`config.mk`:
```
export PLATFORM = ihp-sg13g2
export DESIGN_NAME = scroll_display_ctrl
export DESIGN_NICKNAME = d
export VERILOG_FILES = /design/src/rtl/display_pkg.sv /design/src/rtl/btn_sync_edge.sv /design/src/rtl/scroll_display_ctrl.sv
export SDC_FILE = /design/constraint.sdc
export NUM_CORES = 1
export LEC_CHECK = 0
export BUFFER_PORTS_ARGS = -buffer_cell sg13g2_buf_1
export CORE_MARGIN = 22
export CORE_UTILIZATION = 25
export CTS_BUF_LIST = sg13g2_buf_4
export CTS_CLUSTER_DIAMETER = 60
export DETAILED_ROUTE_END_ITERATION = 16
export HOLD_SLACK_MARGIN = 0.12
export RECOVER_POWER = 100
export SLEW_MARGIN = 20
export SYNTH_ARGS = -nofsm -noshare
export SYNTH_HDL_FRONTEND = slang
export SYNTH_SLANG_ARGS = --single-unit
```
`constraint.sdc`:
```
create_clock -name clk -period 1.9 [get_ports clk]
set_input_delay 0.095 -clock clk [delete_from_list [all_inputs] [get_ports clk]]
set_output_delay 0.095 -clock clk [all_outputs]
set_load 0.01 [all_outputs]
```
`src/rtl/display_pkg.sv`:
```
// Shared defaults, scan state type and address-width helper for the scrolling display controller.
package display_pkg;

  localparam int unsigned DefNumDigits   = 4;
  localparam int unsigned DefCharW       = 4;
  localparam int unsigned DefMsgLen      = 16;
  localparam int unsigned DefDwellCycles = 16;
  localparam int unsigned DefBlankCycles = 2;
  localparam int unsigned DefScrollFrames = 4;

  typedef enum logic {
    BLANK = 1'b0,
    ON    = 1'b1
  } scan_state_e;

  // Width needed to index 0..len-1; never less than one bit.
  function automatic int unsigned addr_w(input int unsigned len);
    return (len > 1) ? $clog2(len) : 1;
  endfunction

endpackage

```
`src/rtl/btn_sync_edge.sv`:
```
// Two-flop synchroniser for an asynchronous button, followed by a falling-edge pulse detector.
module btn_sync_edge (
  input  logic clk,
  input  logic reset,
  input  logic btn,
  output logic fell
);

  logic [1:0] sync_q;
  logic       prev_q;

  always_ff @(posedge clk or negedge reset) begin
    if (!reset) begin
      sync_q <= 2'b11;
      prev_q <= 1'b1;
    end else begin
      sync_q <= {sync_q[0], btn};
      prev_q <= sync_q[1];
    end
  end

  assign fell = prev_q & ~sync_q[1];

endmodule

```
`src/rtl/scroll_display_ctrl.sv`:
```
// Multiplexed scrolling character display: per-digit blank/on scan, message buffer and
// frame-aligned window advance from button presses and an auto-scroll timer.
module scroll_display_ctrl
  import display_pkg::*;
#(
  parameter int unsigned NUM_DIGITS    = DefNumDigits,
  parameter int unsigned CHAR_W        = DefCharW,
  parameter int unsigned MSG_LEN       = DefMsgLen,
  parameter int unsigned DWELL_CYCLES  = DefDwellCycles,
  parameter int unsigned BLANK_CYCLES  = DefBlankCycles,
  parameter int unsigned SCROLL_FRAMES = DefScrollFrames,
  localparam int unsigned AW           = addr_w(MSG_LEN)
) (
  input  logic                  clk,
  input  logic                  reset,
  input  logic                  nxt_button,
  input  logic                  auto_en,
  input  logic                  step_mode,
  input  logic                  wr_en,
  input  logic [AW-1:0]         wr_addr,
  input  logic [CHAR_W-1:0]     wr_data,
  output logic [NUM_DIGITS-1:0] an,
  output logic [CHAR_W-1:0]     char,
  output logic [AW-1:0]         msg_index,
  output logic                  frame_start
);

  localparam int unsigned SlotW = addr_w(DWELL_CYCLES);
  localparam int unsigned DigW  = addr_w(NUM_DIGITS);
  localparam int unsigned FrmW  = addr_w(SCROLL_FRAMES);
  localparam int unsigned SumW  = AW + 1;

  scan_state_e      state_q, state_d;
  logic [SlotW-1:0] slot_q, slot_d;
  logic [DigW-1:0]  dig_q, dig_d;

  logic             last_slot_cycle;
  logic             frame_end;
  logic             load_char;

  logic [CHAR_W-1:0] msg_buf_q [MSG_LEN];
  logic [CHAR_W-1:0] char_q;
  logic [AW-1:0]     idx_q, idx_d;
  logic [FrmW-1:0]   auto_cnt_q, auto_cnt_d;
  logic              pending_q, pending_d;

  logic              btn_fell;
  logic              auto_req;
  logic              advance;
  logic [SumW-1:0]   rd_sum, step_sum;
  logic [AW-1:0]     rd_addr;
  logic [CHAR_W-1:0] rd_char;

  btn_sync_edge u_btn_sync_edge (
    .clk   (clk),
    .reset (reset),
    .btn   (nxt_button),
    .fell  (btn_fell)
  );

  // Scan FSM: state register
  always_ff @(posedge clk or negedge reset) begin
    if (!reset) begin
      state_q <= BLANK;
      slot_q  <= '0;
      dig_q   <= '0;
    end else begin
      state_q <= state_d;
      slot_q  <= slot_d;
      dig_q   <= dig_d;
    end
  end

  assign last_slot_cycle = (slot_q == SlotW'(DWELL_CYCLES - 1));
  assign frame_end       = (state_q == ON) && last_slot_cycle &&
                           (dig_q == DigW'(NUM_DIGITS - 1));

  // Scan FSM: next state. The slot counter spans both states of one digit slot.
  always_comb begin
    state_d = state_q;
    slot_d  = slot_q + SlotW'(1);
    dig_d   = dig_q;
    unique case (state_q)
      BLANK: begin
        if (slot_q == SlotW'(BLANK_CYCLES - 1)) state_d = ON;
      end
      ON: begin
        if (last_slot_cycle) begin
          state_d = BLANK;
          slot_d  = '0;
          dig_d   = (dig_q == DigW'(NUM_DIGITS - 1)) ? '0 : dig_q + DigW'(1);
        end
      end
      default: state_d = BLANK;
    endcase
  end

  // Scan FSM: outputs. an[NUM_DIGITS-1] is the leftmost digit (d = 0).
  always_comb begin
    an = '1;
    for (int i = 0; i < NUM_DIGITS; i++) begin
      if ((state_q == ON) && (dig_q == DigW'(NUM_DIGITS - 1 - i))) an[i] = 1'b0;
    end
    load_char   = (state_q == BLANK) && (slot_q == '0);
    frame_start = reset && load_char && (dig_q == '0);
  end

  // Window address and index advance, wrapped by compare-and-subtract.
  always_comb begin
    rd_sum  = {1'b0, idx_q} + SumW'(dig_q);
    rd_addr = (rd_sum >= SumW'(MSG_LEN)) ? AW'(rd_sum - SumW'(MSG_LEN)) : AW'(rd_sum);
    rd_char = '0;
    for (int i = 0; i < MSG_LEN; i++) begin
      if (rd_addr == AW'(i)) rd_char = msg_buf_q[i];
    end

    step_sum = {1'b0, idx_q} + (step_mode ? SumW'(NUM_DIGITS) : SumW'(1));
    auto_req = frame_end && auto_en && (auto_cnt_q == FrmW'(SCROLL_FRAMES - 1));
    advance  = frame_end && (pending_q || auto_req);

    idx_d = idx_q;
    if (advance) begin
      idx_d = (step_sum >= SumW'(MSG_LEN)) ? AW'(step_sum - SumW'(MSG_LEN)) : AW'(step_sum);
    end

    auto_cnt_d = auto_cnt_q;
    if (!auto_en) auto_cnt_d = '0;
    else if (frame_end) auto_cnt_d = auto_req ? '0 : auto_cnt_q + FrmW'(1);

    // A press detected on the boundary cycle itself carries into the next frame.
    pending_d = frame_end ? btn_fell : (pending_q | btn_fell);
  end

  always_ff @(posedge clk or negedge reset) begin
    if (!reset) begin
      char_q     <= '0;
      idx_q      <= '0;
      auto_cnt_q <= '0;
      pending_q  <= 1'b0;
      for (int i = 0; i < MSG_LEN; i++) msg_buf_q[i] <= CHAR_W'(i);
    end else begin
      if (load_char) char_q <= rd_char;
      idx_q      <= idx_d;
      auto_cnt_q <= auto_cnt_d;
      pending_q  <= pending_d;
      for (int i = 0; i < MSG_LEN; i++) begin
        if (wr_en && (wr_addr == AW'(i))) msg_buf_q[i] <= wr_data;
      end
    end
  end

  assign char      = char_q;
  assign msg_index = idx_q;

endmodule

```
After elaboration in Yosys (flattened, before gate mapping)
Cells that the tools add are included.
- input bits: 14
- output and inout port bits: 13
- register bits after elaboration: 85
- magnitude comparators: 2
- $add $sub $neg: 7
- mux-type cells: 33
- bitwise gates (word level): 4
- reductions and logical operators: 34
- equality and inequality tests: 37
- operators by type and width (cell ; number):
    4-bit two-way mux ; 20
    4-bit equality test (second input constant) ; 17
    4-bit by 3-bit equality test with 1-bit output (second input constant) ; 8
    1-bit logical AND ; 28
    4-bit by 2-bit equality test with 1-bit output (second input constant) ; 4
    4-bit by 1-bit equality test with 1-bit output (second input constant) ; 3
    4-bit zero test ; 3
    5-bit >= comparator (second input constant) ; 2
    2-bit two-way mux ; 4
    4-bit by 1-bit subtractor with 4-bit output (second input constant) ; 2
    1-bit two-way mux ; 7
    2-bit equality test (second input constant) ; 3
    4-bit by 2-bit adder with 5-bit output ; 1
    4-bit by 3-bit adder with 5-bit output ; 1
    2-bit by 1-bit adder with 2-bit output (second input constant) ; 2
    4-bit by 1-bit adder with 4-bit output (second input constant) ; 1
    3-bit two-way mux ; 1
    2-bit by 1-bit equality test with 1-bit output (second input constant) ; 1
    2-bit zero test ; 1
    2-bit by 1-bit != test with 1-bit output (second input constant) ; 1
    1-bit inverter ; 2
    1-bit case mux with 2 select lines ; 1
    2-bit AND reduction ; 1
    1-bit AND ; 1
    2 further kinds ; 2

Longest topological paths before layout
Gate-level depths: netlist (run 1).
- word-level depth: 20
- gate-level depth with buffers: 8

By module
A second synthesis (run 1) with hierarchy kept.
- cell total of the unflattened synthesis: 397
- area total of the unflattened synthesis: 7656.0 µm²
- by module, submodules not included (module ; cells each ; seq. area each (µm²) ; instances ; area an instance (µm²)):
    scroll_display_ctrl ; 392 ; 4017.1 ; 1 ; 7490.9
    btn_sync_edge ; 5 ; 147.0 ; 1 ; 165.1

Least setup slack after synthesis (run 1)
OpenSTA, ideal clock, no wires.
- path kind: reg-to-reg
- start: register idx_q[1] (netlist: msg_index[1])
- end: register char_q[1] (netlist: char[1])
- data arrival time: 1.118 ns
- library setup time: 0.124 ns
- setup slack: 0.657 ns
- buffers on the path: 1
- cell stages (with the launch flop): 8
- cells stage by stage: dfrbpq_1 > buf_16 > xor2_1 > a22oi_1 > o21ai_1 > a221oi_1 > and4_1 > a22oi_1
- longest elaborated chain between the ends: 20
- elaborated cells between the ends (all ways): 36
- classes of those cells: 2 x add/sub; 1 x order compare; 15 x eq/ne; 17 x mux; 1 x reduce/logical
- RTL lines (element ; line ; source):
    from (decl) ; scroll_display_ctrl.sv:43 ; logic [AW-1:0] idx_q, idx_d;
    from (signal assigned) ; scroll_display_ctrl.sv:143 ; idx_q <= idx_d;
    4-bit by 2-bit adder with 5-bit output * ; scroll_display_ctrl.sv:110 ; rd_sum = {1'b0, idx_q} + SumW'(dig_q);
    4-bit by 1-bit subtractor with 4-bit output / 5-bit >= comparator (equally long branches) ; scroll_display_ctrl.sv:111 ; rd_addr = (rd_sum >= SumW'(MSG_LEN)) ? AW'(rd_sum - SumW'(MSG_LEN)) : AW'(rd_sum);
    4-bit two-way mux * ; scroll_display_ctrl.sv:111 ;
    4-bit zero test ; scroll_display_ctrl.sv:114 ; if (rd_addr == AW'(i)) rd_char = msg_buf_q[i];
    4-bit two-way mux (15 in series) ; scroll_display_ctrl.sv:114 ;
    4-bit two-way mux * ; scroll_display_ctrl.sv:114 ;
    to (signal assigned) ; scroll_display_ctrl.sv:142 ; if (load_char) char_q <= rd_char;
    to (decl) ; scroll_display_ctrl.sv:42 ; logic [CHAR_W-1:0] char_q;
Every way passes the cells marked *; elsewhere a longest branch is shown, timed or not.
A chain may end at the register's enable or synchronous reset.

Worst setup path in the final report (run 1)
- start: register idx_q[2] (netlist: msg_index[2])
- end: register char_q[3] (netlist: char[3])
The elaborated chain is that of the path after synthesis.

==> run metrics, run 1 <==
DIE HEIGHT=220 um; clock latency on the worst-skew pair=300 ps; share of layout cells above drive strength 1=3.92%; Placement Rows=46; GRT Overall Usage=4.34%; DR WL/cell=31.3 um; vias in the first global route=3,370; largest net degree at the start of global routing=17; gpl congestion=0.544; Port Buf Inserts=26; Max stage delay on crit path=280 ps; Initial DRC Count=209; CP dominant cell by count=a22oi_1; final period demand of the worst path=1600 ps; Critical Path RT=2070 ps; Initial Util=25.4%; commonest non-fill, non-tap cells in the layout=dfrbpq_1, buf_1, mux2_1; RSZ-0062 raised after global routing=false; Slowest cell on crit path=a22oi_1; Hold Buf Count CTS=7; crit path DAT=1780 ps; total grt overflow=0; max-fanout violation count=1; Metal4 wire length=789 um; CP Cell Sequence=buf_1 > nor2b_1 > a22oi_1 > nor2_1 > a221oi_1 > and4_1 > a22oi_1; post-route antenna net violation count=0; Min-Delay Path Class=in -> async; routed wl Metal3=7.28 mm; clock tree sinks=85; Rel. slew slack=86.3%; Max IR drop VDD=5250 uV; Crit Path Class=reg -> reg; synthesized instance count=421; syn nets=435; Critical Path Start Type=flip-flop; Final Hold Viols=0; clock slew at reported path FFs=50 ps; Final nets=490; Post-CTS Setup Inserts=0; Post-Route WL=15.2 mm; Pre-antenna DRT Iters=4; leakage power=1430 nW; fin. max-slew vios=0; Bufs and invs on worst path=1; Setup Skew=6.17 ps; family with the most delay on the worst path=compound AO/OA/AOI/OAI gates; largest buffer count on any clock path=2; htree depth=4; Routed Metal2 length=7.12 mm; area delta synth->final=7.14%; Via density=6.83; residual DRC count=0; outcome=finished with violations; clk root buf=buf_4; CP endpoint kind=flip-flop; pwr/cell area=484 nW/um^2; setup TNS=0 ps; post-cts sizing count=0; main flop type after synthesis=dfrbpq_1; register area share after synthesis=53.7%; die area=48,500 um^2; global-route wire length before repair=23.6 mm; diodes inserted=0; fmax=0.624 GHz; max cap viols=0; Yosys reg bits=85; Synth Cell Area=7750 um^2; Setup-failing EPs final=0; overall power=4.02 mW; Die X-Extent=220 um; CTS tree=built; crit path max fanout=8; # Taps=0; syn avg cell area=18.4 um^2; initial antenna violation count=0; core area=30,500 um^2; num ports=27; failing checks=max-fanout violations; DP HPWL=12.1 mm; Distinct cells, synth=32; Period Utilization, post-route=84.4%; Slew @ Worst Pin=344 ps; Ys Warns=1; DR vias=3,311; commonest non-fill, non-tap cell in the layout=dfrbpq_1; Num CTS Buffers=17
## cells in the mapped netlist, types with 5 or more instances
master	count	share of area (%)
a22oi_1	17	2.4
and3_1	8	1.3
nand3_1	8	0.94
nand2b_1	9	1.1
o21ai_1	41	4.8
a221oi_1	9	1.7
or4_1	5	0.94
buf_1	16	1.5
and2_1	10	1.2
mux2_1	43	10
inv_1	23	1.6
xnor2_1	6	1.1
nor2_1	31	2.9
nor3_1	6	0.70
nand2_1	39	3.7
nor2b_1	12	1.4
buf_2	8	0.94
a21oi_1	7	0.82
dfrbpq_1	85	54
xor2_1	9	1.7
## cell families after synthesis
family,synth area share [%]
mux,11.0
simple gates,17.1
buf+inv,5.19
compound gates,10.2
xor+xnor,2.81
flops,53.7
## state kept, by name (all words and copies together) (netlist names)
register / flops
msg_index: 4
u_btn_sync_edge.sync_q: 2
u_btn_sync_edge.prev_q: 1
state_q: 1
dig_q: 2
pending_q: 1
auto_cnt_q: 2
msg_buf_q: 64
slot_q: 4
char: 4
## final cells by class
class,instances,area (um^2)
Fill cell,2045,22200
Inverter,23,125
Timing Repair Buffer,64,528
Sequential cell,85,4160
Multi-Input combinational cell,285,3180
Clock inverter,11,59.9
Clock buffer,17,247
## layer usage
metal / vias to the layer above / GRT usage [%] / share of wire (%)
Metal1: 1648 / - / -
Metal2: 1530 / 10.1 / 47
Metal3: 133 / 7.33 / 48
Metal4: 0 / 0.193 / 5.2
Metal5: - / 0 / 0
## path summary, 6_finish.rpt
path | start | slack (ps) | end | depth (start not counted)
max in group asynchronous | reset | 1010 | msg_buf_q[3]$_DFFE_PN1P_ | 4
worst min-delay path | reset | 170 | msg_buf_q[24]$_DFFE_PN1P_ | 1
worst max register to register | msg_index[2]$_DFFE_PN0P_ | 300 | char[3]$_DFFE_PN0P_ | 7
worst max-delay path | msg_index[2]$_DFFE_PN0P_ | 300 | char[3]$_DFFE_PN0P_ | 7
min in group clk | wr_addr[3] | 170 | msg_buf_q[19]$_DFFE_PN1P_ | 3
worst min register to register | u_btn_sync_edge.sync_q[0]$_DFF_PN1_ | 200 | u_btn_sync_edge.sync_q[1]$_DFF_PN1_ | 0
## where the power goes
part | internal (mW) | total [mW] | switching (mW)
combinational | 0.187 | 0.346 | 0.159
sequential | 2.80 | 2.93 | 0.131
clock | 0.343 | 0.746 | 0.401
total | 3.33 | 4.02 | 0.691
## metrics by stage
| stage | util, % | setup WS, ps | cell area [um^2] | hold slack (ps) | cells |
|---|---|---|---|---|---|
| finish | 27.2 | 296 | 8310 | 171 | 485 |
| CTS | 27.2 | 361 | 8320 | 173 | 485 |
| global placement | 25.8 | 371 | 7900 | 188 | 450 |
| detailed placement | 25.8 | 385 | 7900 | 192 | 450 |
| floorplan | - | 657 | 7750 | 146 | 421 |
| global route | 27.2 | 148 | 8310 | 162 | 485 |
No activity file was read; power rests on OpenSTA's default activity.
==> inputs of run 2 (changes only) <==
- ABC_AREA: not set -> 1
- clock period: 1.9 -> 1.3 ns (I/O delays scaled with it)
==> run metrics, run 2 <==
Crit Path Class=reg -> reg; clock latency on the worst-skew pair=290 ps; DP HPWL=12.2 mm; worst r2r src=dig_q[1]$_DFFE_PN0P_; reg2reg setup slack=-20 ps; overall power=5.80 mW; DIE HEIGHT=223 um; syn nets=532; Placement Rows=47; post-route antenna net violation count=0; # Taps=0; switching share of power=17.9%; synth cell count leaders=nand2_1, dfrbpq_1, o21ai_1; Largest Register=msg_buf_q; Port Buf Inserts=26; Period Utilization, post-route=102%; htree depth=4; failing checks=max-fanout violations, negative setup slack; commonest non-fill, non-tap cells in the layout=nand2_1, dfrbpq_1, buf_1; Seq. cell area=4170 um^2; largest net degree at the start of global routing=17; register area share after synthesis=52.2%; Final nets=637; syn avg cell area=15.4 um^2; initial antenna violation count=0; Pint=4.76 mW; fin. max-slew vios=0; Die X-Extent=223 um; multi-input combinational cell area=3210 um^2; CP Launch Point=dig_q[1]$_DFFE_PN0P_; slack of the critical path=-21.2 ps; Initial Util=25.1%; Fillers=2,169; Max IR drop VDD=20,300 uV; Setup-failing EPs final=3; gpl congestion=0.478; Clk pwr share=19.3%; Via density=5.90; crit path DAT=1510 ps; global-route wire length before repair=24.2 mm; area share of the largest cell type after synthesis=52.2%; RSZ-0062 raised after global routing=true; Rel. slew slack=83.9%; main flop type after synthesis=dfrbpq_1; DR vias=3,729; max-fanout violation count=1; Distinct cells, synth=24; largest buffer count on any clock path=2; DR WL/cell=24.9 um; Slew @ Worst Pin=404 ps; Critical Path RT=1490 ps; Yosys reg bits=85; residual DRC count=0; clock slew at reported path FFs=50 ps; Synth Cell Area=7980 um^2; clock tree sinks=85; Critical Path Start Type=flip-flop; Final Hold Viols=0; Num CTS Buffers=17; total grt overflow=0; final period demand of the worst path=1320 ps; CP endpoint kind=flip-flop; Setup Skew=10.4 ps; Min-Delay Path Class=in -> async; Psw=1.04 mW; non-filler cells, final=632; commonest non-fill, non-tap cell in the layout=nand2_1; max cap viols=0; most common cell in the netlist=nand2_1; outcome=finished with violations; share of layout cells above drive strength 1=13.3%; fmax=0.757 GHz; vias in the first global route=3,796; combinational group share of total power=8.2%; Pre-antenna DRT Iters=5; Yosys top cell by area=dfrbpq_1; area delta synth->final=12.5%; Ys Warns=1; clk root buf=buf_4; Post-Route WL=15.7 mm; pwr/cell area=647 nW/um^2; num ports=27; Initial DRC Count=140; crit path max fanout=7; Largest register FFs=64; Worst R2R Path Depth=13; leakage power=1460 nW; CTS tree=built; DP Cell Count=595; core area=31,700 um^2; diodes inserted=0; Area contributors post-synth=dfrbpq_1, nand2_1, o21ai_1, nand3_1, inv_1; final core utilization=28.3%; GRT Overall Usage=4.34%; sequential power share=72.5%; synthesized instance count=518; die area=49,600 um^2
run 2: cell count changes in the layout (fill, tap and decap cells not counted), sizes merged, moves of 20 or more:
cell	delta
inv	+29
nand2	+86
o21ai	+20
buf	+45
mux2	-43
nand3	+39
nand4	+20
run 2: metal layers:
metal | share of wire [%] | routed length, um | track usage [%] | vias to the layer above
Metal1 | - | - | - | 1976
Metal2 | 47 | 7390 | 9.28 | 1680
Metal3 | 51 | 8050 | 8.15 | 69
Metal4 | 1.9 | 294 | 0 | 4
Metal5 | 0.019 | 3 | 0 | -
run 2: critical path, stage by stage, from the launching register on:
cell      delay [ps]
dfrbpq_2         210
inv_2             30
nand2_1          100
a21oi_2          110
nand2_2           70
buf_1             90
nor2b_2          120
buf_8             90
nand3_1           40
nand2_1           70
nor2b_2           50
nand3_1          130
nor2_2            80
nor2b_2           30
run 2: power by group through the flow:
stage	Combinational, mW	Clock, mW	Sequential (mW)
2_1_floorplan	0.303	0	4.20
3_3_place_gp	0.457	0	4.25
3_5_place_dp	0.469	0	4.26
4_1_cts	0.480	1.14	4.21
5_1_grt	0.539	1.24	4.24
6_report	0.475	1.12	4.21
run 2: cell type report:
type	instances	share of cell area, %
sequential	85	46.5
inverter	52	3.17
clock buffer	17	2.75
multi-input combinational	360	35.8
clock inverter	11	0.667
timing repair buffer	107	11.2
run 2: final timing paths:
kind                                                            end
worst max-delay path                            char[1]$_DFFE_PN0P_
worst min-delay path                            pending_q$_DFF_PN0_
worst max register to register                  char[1]$_DFFE_PN0P_
worst min register to register  u_btn_sync_edge.sync_q[1]$_DFF_PN1_
max in group asynchronous                 msg_buf_q[46]$_DFFE_PN1P_
min in group clk                           msg_buf_q[8]$_DFFE_PN1P_
run 2: timing repair:
action                                  in CTS  in global routing
hold endpoints to repair                    20                  0
hold buffers                                 5                  0
endpoints found under the setup margin       4                  6
gates resized for setup                      6                 13
pin swaps                                    0                  6
setup buffers                                0                  4
run 2: kinds of logic (layout without fill, tap and decap cells):
| logic type | after synthesis | in the layout | synth area share, % |
|---|---|---|---|
| AO/OA/AOI/OAI | 74 | 74 | 8.48 |
| XOR/XNOR | 9 | 9 | 1.64 |
| buffers and inverters | 73 | 187 | 8.03 |
| flip-flops | 85 | 85 | 52.2 |
| AND/OR/NAND/NOR | 277 | 277 | 29.7 |
run 2: per-stage QoR:
| step | hold WS [ps] | setup WS, ps | cell area, um^2 | TNS [ps] |
|---|---|---|---|---|
| 3_3_place_gp | 179 | -5.60 | 8500 | -5.60 |
| 4_1_cts | 132 | -4.77 | 8920 | -4.77 |
| 6_report | 87.6 | -21.2 | 8970 | -35.4 |
| 2_1_floorplan | 116 | 3.41 | 7980 | 0 |
| 3_5_place_dp | 180 | -7.05 | 8500 | -13.5 |
| 5_1_grt | 94.8 | -134 | 8970 | -496 |
==> inputs of run 3 (changes only) <==
- BUFFER_PORTS_ARGS: -buffer_cell sg13g2_buf_1 -> not set
- DONT_BUFFER_PORTS: not set -> 1
==> run metrics, run 3 (synthesis results as in run 2) <==
outcome=finished with violations; failing checks=negative hold slack, max-fanout violations, negative setup slack; largest buffer count on any clock path=2; Initial DRC Count=130; Crit Path Class=reg -> reg; final period demand of the worst path=1340 ps; placed inst area=8130 um^2; total grt overflow=0; slack of the critical path=-43.0 ps; Initial Util=25.1%; Routed Metal2 length=7.42 mm; largest net degree at the start of global routing=87; WHS=-119 ps; family with the most delay on the worst path=simple AND/OR/NAND/NOR gates; routed wl Metal3=8.20 mm; Final nets=615; max-fanout violation count=1; DR vias=3,683; worst r2r src=dig_q[1]$_DFFE_PN0P_; # Taps=0; vias in the first global route=3,882; Critical Path Start Type=flip-flop; Placement Rows=47; CP Cell Sequence=nand2_2 > buf_2 > inv_2 > a21oi_2 > nand2_2 > buf_2 > buf_1 > buf_1 > buf_1 > buf_1 > nand4_1 > nand2_1 > nor2_2 > nand3_1 > nor2_2 > nor2b_2; CP endpoint kind=flip-flop; fmax=0.745 GHz; residual DRC count=0; Port Buf Inserts=0; setup TNS=-87.8 ps; Via density=6.04; global-route wire length before repair=24.6 mm; leakage power=1450 nW; num ports=27; reg2reg setup slack=-40 ps; Setup-failing EPs final=4; Slowest cell on crit path=dfrbpq_2; RSZ-0062 raised after global routing=true; post-route antenna net violation count=0; clk root buf=buf_4; crit path max fanout=4; Max stage delay on crit path=210 ps; Die X-Extent=223 um; fin. max-slew vios=0; Slew @ Worst Pin=360 ps; Critical Path RT=1480 ps; Metal4 wire length=277 um; Largest register FFs=64; htree depth=4; clock slew at reported path FFs=50 ps; DR WL/cell=26.1 um; Setup Skew=6.09 ps; commonest non-fill, non-tap cells in the layout=nand2_1, dfrbpq_1, o21ai_1; non-filler cells, final=610; Final Hold Viols=85; clock latency on the worst-skew pair=290 ps; worst reg2reg path endpoint=char[2]$_DFFE_PN0P_; Num CTS Buffers=17; die area=49,600 um^2; gpl congestion=0.481; DP Cell Count=548; Largest Register=msg_buf_q; initial antenna violation count=0; Max IR drop VDD=11,900 uV; pwr/cell area=645 nW/um^2; crit path DAT=1520 ps; commonest non-fill, non-tap cell in the layout=nand2_1; Worst R2R Path Depth=16; diodes inserted=0; share of layout cells above drive strength 1=16.6%; final core utilization=28.4%; GRT Overall Usage=4.37%; CTS tree=built; max cap viols=0; Post-Route WL=15.9 mm; Min-Delay Path Class=in -> async; CP dominant cell by count=buf_1; Bufs and invs on worst path=7; Pre-antenna DRT Iters=4; clock tree sinks=85; Rel. slew slack=85.7%; overall power=5.81 mW; DIE HEIGHT=223 um; area delta synth->final=13.0%; final instance area=9010 um^2; core area=31,700 um^2; DP HPWL=11.4 mm; Period Utilization, post-route=103%
[run 3: what timing repair did]
item	4_1_cts	5_1_grt
hold endpoints to repair	154	86
endpoints found under the setup margin	4	9
setup buffers	8	2
hold buffers	21	1
pin swaps	10	9
gates resized for setup	18	20
cloned	0	0
[run 3: final cells by class]
class / instances / area, um^2
Fill cell: 2175 / 22700
Sequential cell: 85 / 4170
Multi-Input combinational cell: 360 / 3230
Timing Repair Buffer: 85 / 1010
Inverter: 52 / 294
Clock buffer: 17 / 247
Clock inverter: 11 / 59.9
[run 3: worst max-delay path by stage]
stage               slack, ps                     start  cells after the start                   to
floorplan                   3  msg_index[0]$_DFFE_PN0P_                     12  char[1]$_DFFE_PN0P_
global placement          -70      dig_q[1]$_DFFE_PN0P_                     14  char[0]$_DFFE_PN0P_
detailed placement       -120      dig_q[1]$_DFFE_PN0P_                     14  char[0]$_DFFE_PN0P_
CTS                       -30  msg_index[0]$_DFFE_PN0P_                     13  char[3]$_DFFE_PN0P_
global route             -160  msg_index[1]$_DFFE_PN0P_                     16  char[2]$_DFFE_PN0P_
finish                    -40      dig_q[1]$_DFFE_PN0P_                     16  char[2]$_DFFE_PN0P_
[run 3: per-stage QoR]
stage	setup WS, ps	hold WS, ps
floorplan	3.41	116
CTS	-28.6	-90.2
global placement	-73.9	119
global route	-162	-127
detailed placement	-122	119
finish	-43.0	-119
[run 3: where the power goes]
group	switching [mW]	internal, mW
registers	0.167	4.06
logic	0.221	0.235
clock network	0.630	0.503
total	1.02	4.79
[run 3: layer usage]
metal   GRT usage (%)  vias to the layer above  part of all wire [%]
Metal3           8.17                       55                    52
Metal5              0                        -                 0.025
Metal1              -                     1924                     -
Metal2           9.42                     1702                    47
Metal4              0                        2                   1.7
[run 3: worst reg2reg max path, delay by kind of cell (launching register included)]
kind / cells / stage delay, ps
DFF: 1 / 210
buffers and inverters: 7 / 450
and+or+nand+nor: 8 / 520
AOI/OAI and AO/OA: 1 / 60
